$ cat src/rtl/bit_count_seq.sv
// -----------------------------------------------------------------------------
// bit_count_seq
//
// Sequential bit counter. Scans the vector {i_argA, i_argB} CHUNK bits per
// clock and produces one of four counts: ones, zeros, leading zeros (from the
// MSB of i_argA) or trailing zeros (from the LSB of i_argB). The result is
// wide enough to hold 0..LEN, so it never wraps.
//
// Ports
//   i_clk       clock, rising edge
//   i_rst       synchronous reset, active-high, highest priority
//   i_start     request, sampled only while o_busy is low
//   i_mode      00 ones, 01 zeros, 10 leading zeros, 11 trailing zeros
//   i_argA      upper half of the scanned vector (sign is irrelevant)
//   i_argB      lower half of the scanned vector
//   o_result    count, held until the next result is produced
//   o_valid     one-cycle pulse when o_result is updated
//   o_busy      high while scanning
//   o_overflow  count exceeds what a BITS-wide legacy result could hold
// -----------------------------------------------------------------------------
module bit_count_seq #(
  parameter int BITS  = 8,
  parameter int LEN   = 2 * BITS,
  parameter int CHUNK = 2,
  parameter int OUT_W = $clog2(LEN + 1)
) (
  input  logic             i_clk,
  input  logic             i_rst,
  input  logic             i_start,
  input  logic [1:0]       i_mode,
  input  logic [BITS-1:0]  i_argA,
  input  logic [BITS-1:0]  i_argB,
  output logic [OUT_W-1:0] o_result,
  output logic             o_valid,
  output logic             o_busy,
  output logic             o_overflow
);

  localparam int          NCHUNK     = LEN / CHUNK;
  localparam int          CNT_W      = $clog2(NCHUNK + 1);
  localparam int unsigned LEGACY_MAX = (2 ** BITS) - 1;

  if (CHUNK < 1 || (LEN % CHUNK) != 0) begin : g_bad_chunk
    $error("bit_count_seq: CHUNK must be >= 1 and divide LEN");
  end

  typedef enum logic [1:0] {
    IDLE = 2'd0,
    RUN  = 2'd1,
    DONE = 2'd2
  } state_e;

  typedef enum logic [1:0] {
    MODE_ONES  = 2'b00,
    MODE_ZEROS = 2'b01,
    MODE_LZ    = 2'b10,
    MODE_TZ    = 2'b11
  } mode_e;

  state_e            state_q, state_n;
  mode_e             mode_q,  mode_n;
  logic [LEN-1:0]    vec_q,   vec_n;
  logic [OUT_W-1:0]  acc_q,   acc_n;
  logic              stop_q,  stop_n;
  logic [CNT_W-1:0]  cnt_q,   cnt_n;
  logic [OUT_W-1:0]  res_q,   res_n;
  logic              ovf_q,   ovf_n;

  // Per-chunk datapath: what the accumulator, stop flag and vector become
  // after consuming the chunk currently at the scan end of vec_q.
  logic [CHUNK-1:0]  chunk;
  logic [OUT_W-1:0]  acc_step;
  logic              stop_step;
  logic [LEN-1:0]    vec_shift;

  always_comb begin
    // NOTE: every signal written here gets a default first, so no path leaves
    // one unassigned and no latch is inferred.
    chunk     = (mode_q == MODE_LZ) ? vec_q[LEN-1 -: CHUNK] : vec_q[CHUNK-1:0];
    vec_shift = (mode_q == MODE_LZ) ? (vec_q << CHUNK) : (vec_q >> CHUNK);
    acc_step  = acc_q;
    stop_step = stop_q;
    for (int i = 0; i < CHUNK; i++) begin
      case (mode_q)
        MODE_ONES: begin
          if (chunk[i]) acc_step = acc_step + OUT_W'(1);
        end
        MODE_ZEROS: begin
          if (!chunk[i]) acc_step = acc_step + OUT_W'(1);
        end
        MODE_LZ: begin
          // Leading zeros walk the chunk MSB first.
          if (!stop_step) begin
            if (chunk[CHUNK-1-i]) stop_step = 1'b1;
            else                  acc_step  = acc_step + OUT_W'(1);
          end
        end
        default: begin
          // Trailing zeros walk the chunk LSB first.
          if (!stop_step) begin
            if (chunk[i]) stop_step = 1'b1;
            else          acc_step  = acc_step + OUT_W'(1);
          end
        end
      endcase
    end
  end

  // Next-state and register-load logic.
  always_comb begin
    state_n = state_q;
    mode_n  = mode_q;
    vec_n   = vec_q;
    acc_n   = acc_q;
    stop_n  = stop_q;
    cnt_n   = cnt_q;
    res_n   = res_q;
    ovf_n   = ovf_q;
    case (state_q)
      IDLE, DONE: begin
        state_n = IDLE;
        if (i_start) begin
          state_n = RUN;
          mode_n  = mode_e'(i_mode);
          vec_n   = {i_argA, i_argB};
          acc_n   = '0;
          stop_n  = 1'b0;
          cnt_n   = CNT_W'(NCHUNK);
        end
      end
      RUN: begin
        vec_n  = vec_shift;
        acc_n  = acc_step;
        stop_n = stop_step;
        cnt_n  = cnt_q - CNT_W'(1);
        if (cnt_q == CNT_W'(1)) begin
          // Last chunk: publish the final count as we enter DONE.
          state_n = DONE;
          res_n   = acc_step;
          ovf_n   = 32'(acc_step) > LEGACY_MAX;
        end
      end
      default: state_n = IDLE;
    endcase
  end

  // NOTE: registers are updated with non-blocking assignments so every flop
  // samples the pre-edge values, independent of statement order.
  always_ff @(posedge i_clk) begin
    if (i_rst) begin
      state_q <= IDLE;
      mode_q  <= MODE_ONES;
      vec_q   <= '0;
      acc_q   <= '0;
      stop_q  <= 1'b0;
      cnt_q   <= '0;
      res_q   <= '0;
      ovf_q   <= 1'b0;
    end else begin
      state_q <= state_n;
      mode_q  <= mode_n;
      vec_q   <= vec_n;
      acc_q   <= acc_n;
      stop_q  <= stop_n;
      cnt_q   <= cnt_n;
      res_q   <= res_n;
      ovf_q   <= ovf_n;
    end
  end

  assign o_busy     = (state_q == RUN);
  assign o_valid    = (state_q == DONE);
  assign o_result   = res_q;
  assign o_overflow = ovf_q;

endmodule

$ cat config.mk
export PLATFORM = ihp-sg13g2
export DESIGN_NAME = bit_count_seq
export DESIGN_NICKNAME = d
export VERILOG_FILES = /design/src/rtl/bit_count_seq.sv
export SDC_FILE = /design/constraint.sdc
export NUM_CORES = 1
export LEC_CHECK = 0
export BUFFER_PORTS_ARGS = -buffer_cell sg13g2_buf_2
export CAP_MARGIN = 30
export CORE_MARGIN = 17
export CORE_UTILIZATION = 55
export DETAILED_ROUTE_END_ITERATION = 12
export HOLD_SLACK_MARGIN = 0.08
export PLACE_DENSITY = 0.78
export SYNTH_ARGS = -nofsm -noshare
export SYNTH_HDL_FRONTEND = slang
export SYNTH_SLANG_ARGS = --single-unit
$ cat constraint.sdc
create_clock -name i_clk -period 1.89 [get_ports i_clk]
set_input_delay 0.378 -clock i_clk [delete_from_list [all_inputs] [get_ports i_clk]]
set_output_delay 0.378 -clock i_clk [all_outputs]
set_load 0.005 [all_outputs]
==> summary.md, run 1 <==
| Metric | Value |
|---|---|
| TritonCTS clock tree | `done` |
| Largest net degree at the start of global routing | `9` |
| Rel. slew slack | `between 80% and 90%` |
| Ranking of synthesized cells by area | `dfrbpq_1 42%, nand2_1 9.1%, a21oi_1 8.9%` |
| Drt wl/cell | `20.41 microns` |
| Routed vias/inst | `5.783` |
| GR Overflow Total | `0` |
| GP Congestion | `slightly below 0.5` |
| # hold bufs at CTS | `0` |
| Metal3 wire length | `roughly 3.1 mm` |
| Status | `finished, final reports clean` |
| CP Cell Sequence | `or2_2 > a21o_1 > a221oi_1 > o21ai_1 > xnor2_1 > o21ai_1` |
| Die width | `119.9 microns` |
| Worst Hold Launch | `o_result[4]` |
| Fin Setup TNS | `0 ps` |
| Final Max Slew Viols | `0` |
| Total setup buffers inserted after CTS | `0` |
| Reg2reg start | `vec_q[0]` |
| Critical Path RT | `1990 ps` |
| Clock root buffer | `buf_4` |
| DRC viols | `0` |
| Max-fanout violation count | `0` |
| Post-DP HPWL | `5.660 mm` |
| Fin crit period | `~1700 ps` |
| Number of synthesis warnings | `1` |
| GRT Total Usage | `under 10%` |
| Share of cells above drive strength 1 | `11.11%` |
| Ports | `29` |
| Crit path kind | `register to register` |
| First-pass GRT wire length | `between 10 and 15 mm` |
| R2R cell count | `6` |
| CP dominant cell by count | `o21ai_1` |
| Initial antenna violation count | `0` |
| Mapped Area | `4057 sq um` |
| Final net count | `378` |
| Area leader, netlist | `dfrbpq_1` |
| TritonCTS Buffers | `9` |
| Max-cap violations | `0` |
| Reg2Reg Capture Point | `o_result[1]` |
| Die Ht | `around 120 microns` |
| Well Taps | `0` |
| Syn Inst Count | `280` |
| RSZ-0062 raised after global routing | `no` |
| Post-CTS sizing | `0` |
| Seq/Total Area, Yosys | `42.27%` |
| Final ANT Viol Nets | `0` |
| Metal2 WL | `3.924 mm` |
| Max clock buf depth | `2` |
| Vias in the first global route | `slightly above 2000` |
| Htree depth | `3` |
| Critical path startpoint category | `register` |
| Leak | `about 170 nW` |
| Synth-to-Final Area Change | `16.41%` |
| Fin. Hold Viols | `0` |
| Max VDD drop | `2.625 mV` |
| Clock latency at the later pin of the worst-skew pair | `230 ps` |
| Crit path largest cell delay | `350 ps` |
| Crit end category | `register` |
| Post-synth top area share | `approximately 42%` |
| Finish-stage setup viols | `0` |
| Final design area excluding fillers | `4723 sq um` |
| Metal4 wire len | `~300 microns` |
| FF-to-FF setup slack | `220 ps` |
| Total Wirelength | `roughly 7.3 mm` |
| Most common flop cell mapped by yosys | `dfrbpq_1` |
| Port buffer count | `27` |
| Via count | `around 2100` |
| DR pass1 iterations | `4` |
| Synthesized flop and latch total | `35` |
| Clk sink count | `35` |
| CP Max Fanout | `8` |
| 1st-iter DRT viols | `96` |
| ANT cells | `0` |
| Pwr Density | `approximately 350 nW/um^2` |
| Worst min path class | `register to register` |
| Site Rows | `22` |
| Placed Area | `4565 sq um` |
| WP data arrival | `1760 ps` |
| Yosys cell types | `28` |
| Period Utilization, post-route | `88.18%` |
| CP Launch Point | `vec_q[0]` |
| Slew @ Worst Pin | `404.1 ps` |
| Core box area | `7105 sq um` |
| CP endpoint | `o_result[1]` |
| FMAX | `600.0 MHz` |
| Clk_skew | `6.849 ps` |
| Mapped Avg Cell Area | `14.49 sq um` |
| Slowest-stage cell, CP | `a221oi_1` |
| Worst-path clk slew | `40 ps` |
| Worst Hold Depth | `2` |
| Initial Utilization | `57.10%` |
| DIE AREA | `roughly 14000 sq um` |
## critical path, delay by kind of cell (launching register included)
family	cells	cell delay, ps
xor gates and xnor gates	1	160
AOI/OAI and AO/OA	4	960
DFF	1	240
and+or+nand+nor	1	180
## per-layer routing
metal   GRT usage, %  part of all wire, %  up-vias
Metal1             -                    -     1114
Metal2         19.60                   53      907
Metal3         11.56                   42       59
Metal4             0                  4.2        2
Metal5             0                 0.14        -
## cell type report
| cell class | instances | area [sq um] |
|---|---|---|
| fill | 385 | 2382 |
| multi-input combinational | 218 | 2139 |
| sequential | 35 | 1715 |
| timing repair buffer | 49 | 406.4 |
| tie | 36 | 261.3 |
| clock buffer | 9 | 130.6 |
| inverter | 8 | 43.55 |
| clock inverter | 5 | 27.22 |
## layout by cell type (no fill, tap or decap), types with 2 or more instances in the layout
cell	count
nand2_1	51
a21oi_1	40
dfrbpq_1	35
tiehi	35
buf_2	28
nor2_1	27
buf_1	21
mux2_1	20
inv_1	13
o21ai_1	13
nand3_1	9
a22oi_1	9
buf_4	9
and2_1	8
nor2b_1	7
a21o_1	6
nor3_1	6
nand2b_1	3
a221oi_1	3
xnor2_1	3
nand4_1	3
nor4_1	2
mux2_2	2
nand3b_1	2
## worst min path at each step
| stage | end | slack, ps |
|---|---|---|
| after floorplan | o_result[4] | 270 |
| after global placement | o_result[4] | 270 |
| after detailed placement | o_result[4] | 270 |
| after CTS | o_result[4] | 290 |
| after global routing | acc_q[2] | 290 |
| final | o_result[4] | 280 |
## synthesized netlist by cell type, types with 7 or more instances
| cell type | count |
|---|---|
| a21oi_1 | 40 |
| a22oi_1 | 9 |
| and2_1 | 8 |
| buf_1 | 14 |
| dfrbpq_1 | 35 |
| inv_1 | 8 |
| mux2_1 | 20 |
| nand2_1 | 51 |
| nand3_1 | 9 |
| nor2_1 | 27 |
| nor2b_1 | 7 |
| o21ai_1 | 13 |
## where the power goes
| part | total, W | internal (W) | switching (W) |
|---|---|---|---|
| Sequential | 0.00107 | 0.00105 | 0.0000254 |
| Clock | 0.000362 | 0.000182 | 0.000179 |
| Combinational | 0.000227 | 0.0000994 | 0.000128 |
| Total | 0.00166 | 0.00133 | 0.000332 |
## cells by family (layout without fill, tap and decap cells)
| logic type | after synthesis | count (layout) | share of synthesized area (%) |
|---|---|---|---|
| simple gates | 121 | 121 | 24.15 |
| compound gates | 71 | 71 | 17.21 |
| flops | 35 | 35 | 42.27 |
| buf+inv | 25 | 71 | 4.652 |
| mux | 22 | 22 | 9.929 |
| xor+xnor | 4 | 4 | 1.431 |
| other cells | 2 | 36 | 0.3578 |
## stage by stage
step / hold WS [ps] / total power (W) / std cells / util [%] / setup WS (ps)
floorplan: 268.0 / 0.001251 / 314 / - / 524.2
global placement: 267.7 / 0.001305 / 346 / 64.25 / 319.9
detailed placement: 274.1 / 0.001310 / 346 / 64.25 / 275.3
CTS: 287.1 / 0.001671 / 360 / 66.47 / 243.1
global route: 291.2 / 0.001733 / 360 / 66.47 / 77.81
finish: 282.3 / 0.001663 / 360 / 66.47 / 223.5
## state kept, by name (all words and copies together), names as in the netlist
name / flops
mode_q: 2
o_result: 5
cnt_q: 4
stop_q: 1
state_q: 2
vec_q: 16
acc_q: 5
Power figures use the tool's default switching activity.
==> run 2, diff against run 1 <==
CORE_UTILIZATION = 53   (was 55)
PLACE_DENSITY = 0.79   (was 0.78)
clock period = 1.45 ns   (was 1.89 ns; I/O delays follow)
==> run 2 against run 1 <==
Effect of this change:
- maximum frequency up 22%
- global-route usage down 0.13 points
- critical endpoint is now o_result[4]
- combinational power up 40%
==> summary.md, run 2 (synthesized netlist as in run 1, its figures left out) <==
| Metric | Value |
|---|---|
| First-pass GRT wire length | `12.14 mm` |
| Max FFs per register | `16` |
| DR pass1 iterations | `4` |
| Vias in the first global route | `2083` |
| GP Congestion | `around 0.49` |
| Fin Setup TNS | `0 ps` |
| Initial antenna violation count | `0` |
| 1st-iter DRT viols | `103` |
| Final design area excluding fillers | `4834 sq um` |
| Period Utilization, post-route | `94.43%` |
| Ports | `29` |
| Site Rows | `22` |
| Initial Utilization | `56.15%` |
| Synth-to-Final Area Change | `19.14%` |
| Clock latency at the later pin of the worst-skew pair | `230 ps` |
| Final Max Slew Viols | `0` |
| Drt wl/cell | `19.96 microns` |
| Routed vias/inst | `5.637` |
| Crit end category | `register` |
| Fin. Hold Viols | `0` |
| CP Max Fanout | `5` |
| FMAX | `730.4 MHz` |
| Max clock buf depth | `2` |
| Crit path kind | `register to register` |
| Final ANT Viol Nets | `0` |
| WP data arrival | `1480 ps` |
| Placed Area | `4661 sq um` |
| Max-cap violations | `0` |
| Share of cells above drive strength 1 | `13.28%` |
| Clock root buffer | `buf_4` |
| Max VDD drop | `8.775 mV` |
| Fin crit period | `1369 ps` |
| Htree depth | `3` |
| Largest net degree at the start of global routing | `9` |
| DIE AREA | `14760 sq um` |
| Via count | `2080` |
| Well Taps | `0` |
| Port buffer count | `27` |
| Leak | `~170 nW` |
| Clk sink count | `35` |
| Rel. slew slack | `86.26%` |
| TritonCTS clock tree | `done` |
| Worst-path clk slew | `~40 ps` |
| Status | `finished, final reports clean` |
| Core box area | `approximately 7200 sq um` |
| GRT Total Usage | `~7.4%` |
| Critical Path RT | `1560 ps` |
| Commonest non-fill, non-tap cells in the layout | `51 x nand2_1, 40 x a21oi_1, 35 x dfrbpq_1, 35 x tiehi, 35 x buf_2` |
| TritonCTS Buffers | `9` |
| Worst min path class | `input pin to register` |
| Critical path startpoint category | `register` |
| DRC viols | `0` |
| ANT cells | `0` |
| GR Overflow Total | `0` |
| Finish-stage setup viols | `0` |
| Slew @ Worst Pin | `approximately 340 ps` |
| Max-fanout violation count | `0` |
| Commonest non-fill, non-tap cell in the layout | `nand2_1` |
| Final net count | `387` |
| Die width | `121.5 microns` |
| Post-DP HPWL | `5.819 mm` |
| Total Wirelength | `around 7.4 mm` |
| Top reg by flops | `vec_q` |
| RSZ-0062 raised after global routing | `no` |
| Die Ht | `around 120 microns` |
| Clk_skew | `between 7 and 8 ps` |
| Pwr Density | `452.2 nW/um^2` |
-- run 2: cell count changes in the layout (fill, tap and decap cells not counted), sizes merged --
cell	change
buf	+9
-- run 2: path summary, 6_finish.rpt --
path | startpoint | endpoint | slack [ps] | cells after the start
max | mode_q[1] | o_result[4] | 80 | 8
min | i_rst | cnt_q[0] | 230 | 2
min reg2reg | o_result[4] | o_result[4] | 280 | 2
max reg2reg | mode_q[1] | o_result[4] | 80 | 8
-- run 2: what timing repair did --
| action | in CTS | in global routing |
|---|---|---|
| gates resized for setup | 0 | 3 |
| hold buffers | 0 | 0 |
| setup endpoints to repair | 0 | 8 |
| hold endpoints to repair | 0 | 0 |
| setup buffers | 0 | 1 |
-- run 2: critical path, cell delays in order (launching register included) --
cell      delay [ps]
dfrbpq_1         200
or2_2            160
a21o_1           160
a221oi_1         240
buf_1            160
a221oi_1          50
buf_2            110
mux2_1           130
nand2_1           40
-- run 2: power by group --
part	switching, W	internal (W)
combinational	0.000173	0.000144
clock	0.000233	0.000237
sequential	0.0000295	0.00137
-- run 2: metrics by stage --
stage	instances	utilization [%]	worst slack, ps	power (W)	hold slack [ps]
after CTS	368	66.70	52.81	0.002196	220.8
after global placement	354	64.52	112.3	0.001715	271.2
after detailed placement	354	64.52	91.59	0.001722	272.2
after global routing	369	66.90	1.243	0.002280	212.6
after floorplan	314	-	84.19	0.001631	268.0
final	369	66.90	80.82	0.002186	230.2
-- run 2: layer usage --
layer	vias to the layer above	wire length [microns]	track usage, %
Metal1	1129	-	-
Metal4	0	289	0.1292
Metal3	55	2986	10.61
Metal5	-	0	0
Metal2	896	4089	20.10
-- run 2: final cells by class --
class	instances	area, sq um
Inverter	8	43.55
Multi-Input combinational cell	218	2139
Clock buffer	9	130.6
Tie cell	36	261.3
Timing Repair Buffer	58	517.1
Fill cell	378	2391
Sequential cell	35	1715
Clock inverter	5	27.22
==> run 3, diff against run 2 <==
PLACE_DENSITY = 0.75   (was 0.79)
==> run 3 against run 2 <==
Effect of this change:
- power is 0.28% lower
- first-iteration DRC count is 3.9% higher
- global-route usage hardly changed
- sequential power hardly changed
- critical endpoint unchanged
- sequential share of layout area is 0.31 points higher
- critical path type unchanged
- highest routed layer unchanged
==> summary.md, run 3 (synthesized netlist as in run 1, its figures left out) <==
| Metric | Value |
|---|---|
| Worst-path clk slew | `40 ps` |
| Ports | `29` |
| Fin. Hold Viols | `0` |
| Initial antenna violation count | `0` |
| Critical path buffers and inverters | `1` |
| Via count | `between 2000 and 2500` |
| DR pass1 iterations | `4` |
| Core box area | `7225 sq um` |
| Largest net degree at the start of global routing | `9` |
| Critical Path RT | `between 1500 and 2000 ps` |
| WP data arrival | `1500 ps` |
| Drt wl/cell | `19.84 microns` |
| WHS | `246.3 ps` |
| FMAX | `720.1 MHz` |
| DRC viols | `0` |
| Initial Utilization | `56.15%` |
| Synth-to-Final Area Change | `18.25%` |
| RSZ-0062 raised after global routing | `no` |
| Max VDD drop | `~9.6 mV` |
| CP Cell Sequence | `or2_2 > a21o_1 > buf_1 > a21o_1 > a221oi_1 > mux2_1 > nand2_1` |
| Reg2Reg Capture Point | `o_result[4]` |
| Status | `finished, final reports clean` |
| Port buffer count | `27` |
| Well Taps | `0` |
| GP Congestion | `0.4762` |
| Leak | `166.3 nW` |
| First-pass GRT wire length | `12.20 mm` |
| Clk_skew | `approximately 3.8 ps` |
| DIE AREA | `between 10000 and 15000 sq um` |
| Die width | `between 100 and 150 microns` |
| Slew @ Worst Pin | `267.3 ps` |
| Worst Hold Launch | `i_rst` |
| Reg2reg start | `mode_q[1]` |
| Rel. slew slack | `89.34%` |
| FF-to-FF setup slack | `just over 60 ps` |
| Max FFs per register | `16` |
| Pwr Density | `about 450 nW/um^2` |
| CP dominant cell by count | `a21o_1` |
| CP Max Fanout | `7` |
| Max-cap violations | `0` |
| Delay-heaviest family, CP | `compound AO/OA/AOI/OAI gates` |
| Max-fanout violation count | `0` |
| Hold Path Sink | `cnt_q[0]` |
| Max clock buf depth | `2` |
| Slowest-stage cell, CP | `a221oi_1` |
| Commonest non-fill, non-tap cell in the layout | `nand2_1` |
| Top reg by flops | `vec_q` |
| Total Wirelength | `7.302 mm` |
| Commonest non-fill, non-tap cells in the layout | `51 x nand2_1, 40 x a21oi_1, 35 x tiehi, 34 x dfrbpq_1, 34 x buf_2` |
| Crit path kind | `register to register` |
| Die Ht | `121.5 microns` |
| Period Utilization, post-route | `95.77%` |
| Clock root buffer | `buf_4` |
| Post-DP HPWL | `5.653 mm` |
| ANT cells | `0` |
| TritonCTS clock tree | `done` |
| Vias in the first global route | `~2100` |
| Worst min path class | `input pin to register` |
| Fin crit period | `1389 ps` |
| GRT Total Usage | `7.410%` |
| Htree depth | `3` |
| R2R cell count | `7` |
| Site Rows | `22` |
| Finish-stage setup viols | `0` |
| Routed vias/inst | `5.696` |
| Worst Hold Depth | `2` |
| Crit path largest cell delay | `between 200 and 300 ps` |
| Critical path startpoint category | `register` |
| Final net count | `~390` |
| GR Overflow Total | `0` |
| Crit end category | `register` |
| Final Max Slew Viols | `0` |
| Clock latency at the later pin of the worst-skew pair | `between 200 and 250 ps` |
| Fin Setup TNS | `0 ps` |
| 1st-iter DRT viols | `107` |
| TritonCTS Buffers | `9` |
| Final ANT Viol Nets | `0` |
| Clk sink count | `35` |
| Share of cells above drive strength 1 | `13.32%` |
==> run 3: per-layer routing <==
metal   wire length (microns)  vias up  track usage, %  part of all wire [%]
Metal5                      0        -               0                     0
Metal2                   4072      909           19.64                    56
Metal1                      -     1127               -                     -
Metal3                   2980       60           11.01                    41
Metal4                    249        0         0.03231                   3.4
==> run 3: stage by stage <==
step	total power (W)	util, %	cell area (sq um)	instances	worst slack, ps
after floorplan	0.001631	-	4304	314	84.19
after global placement	0.001708	63.99	4623	353	126.5
after detailed placement	0.001714	63.99	4623	353	89.49
after CTS	0.002190	66.17	4781	367	52.01
after global routing	0.002284	66.40	4797	368	7.494
final	0.002180	66.40	4797	368	61.29
==> run 3: area by class of cell <==
class / instances / area, sq um
inverter: 8 / 45.36
clock inverter: 5 / 27.22
fill: 391 / 2428
tie: 36 / 261.3
clock buffer: 9 / 130.6
timing repair buffer: 57 / 475.4
multi-input combinational: 218 / 2141
sequential: 35 / 1716
==> run 3: worst max-delay path by stage <==
stage / start / to / slack, ps / depth (start not counted)
after floorplan: vec_q[0] / o_result[0] / 80 / 7
after global placement: stop_q / acc_q[4] / 130 / 7
after detailed placement: mode_q[1] / o_result[1] / 90 / 7
after CTS: state_q[0] / o_busy / 50 / 5
after global routing: mode_q[1] / o_result[4] / 7 / 7
final: mode_q[1] / o_result[4] / 60 / 7
==> run 3: where the power goes <==
part           internal [W]  switching (W)
Combinational      0.000139       0.000170
Sequential          0.00137      0.0000304
Clock              0.000238       0.000235
Total               0.00174       0.000435
==> run 3: repair_timing <==
item	in CTS	in global routing
setup buffers	0	1
resized for setup	0	5
endpoints found under the setup margin	0	5
hold buffers	0	0
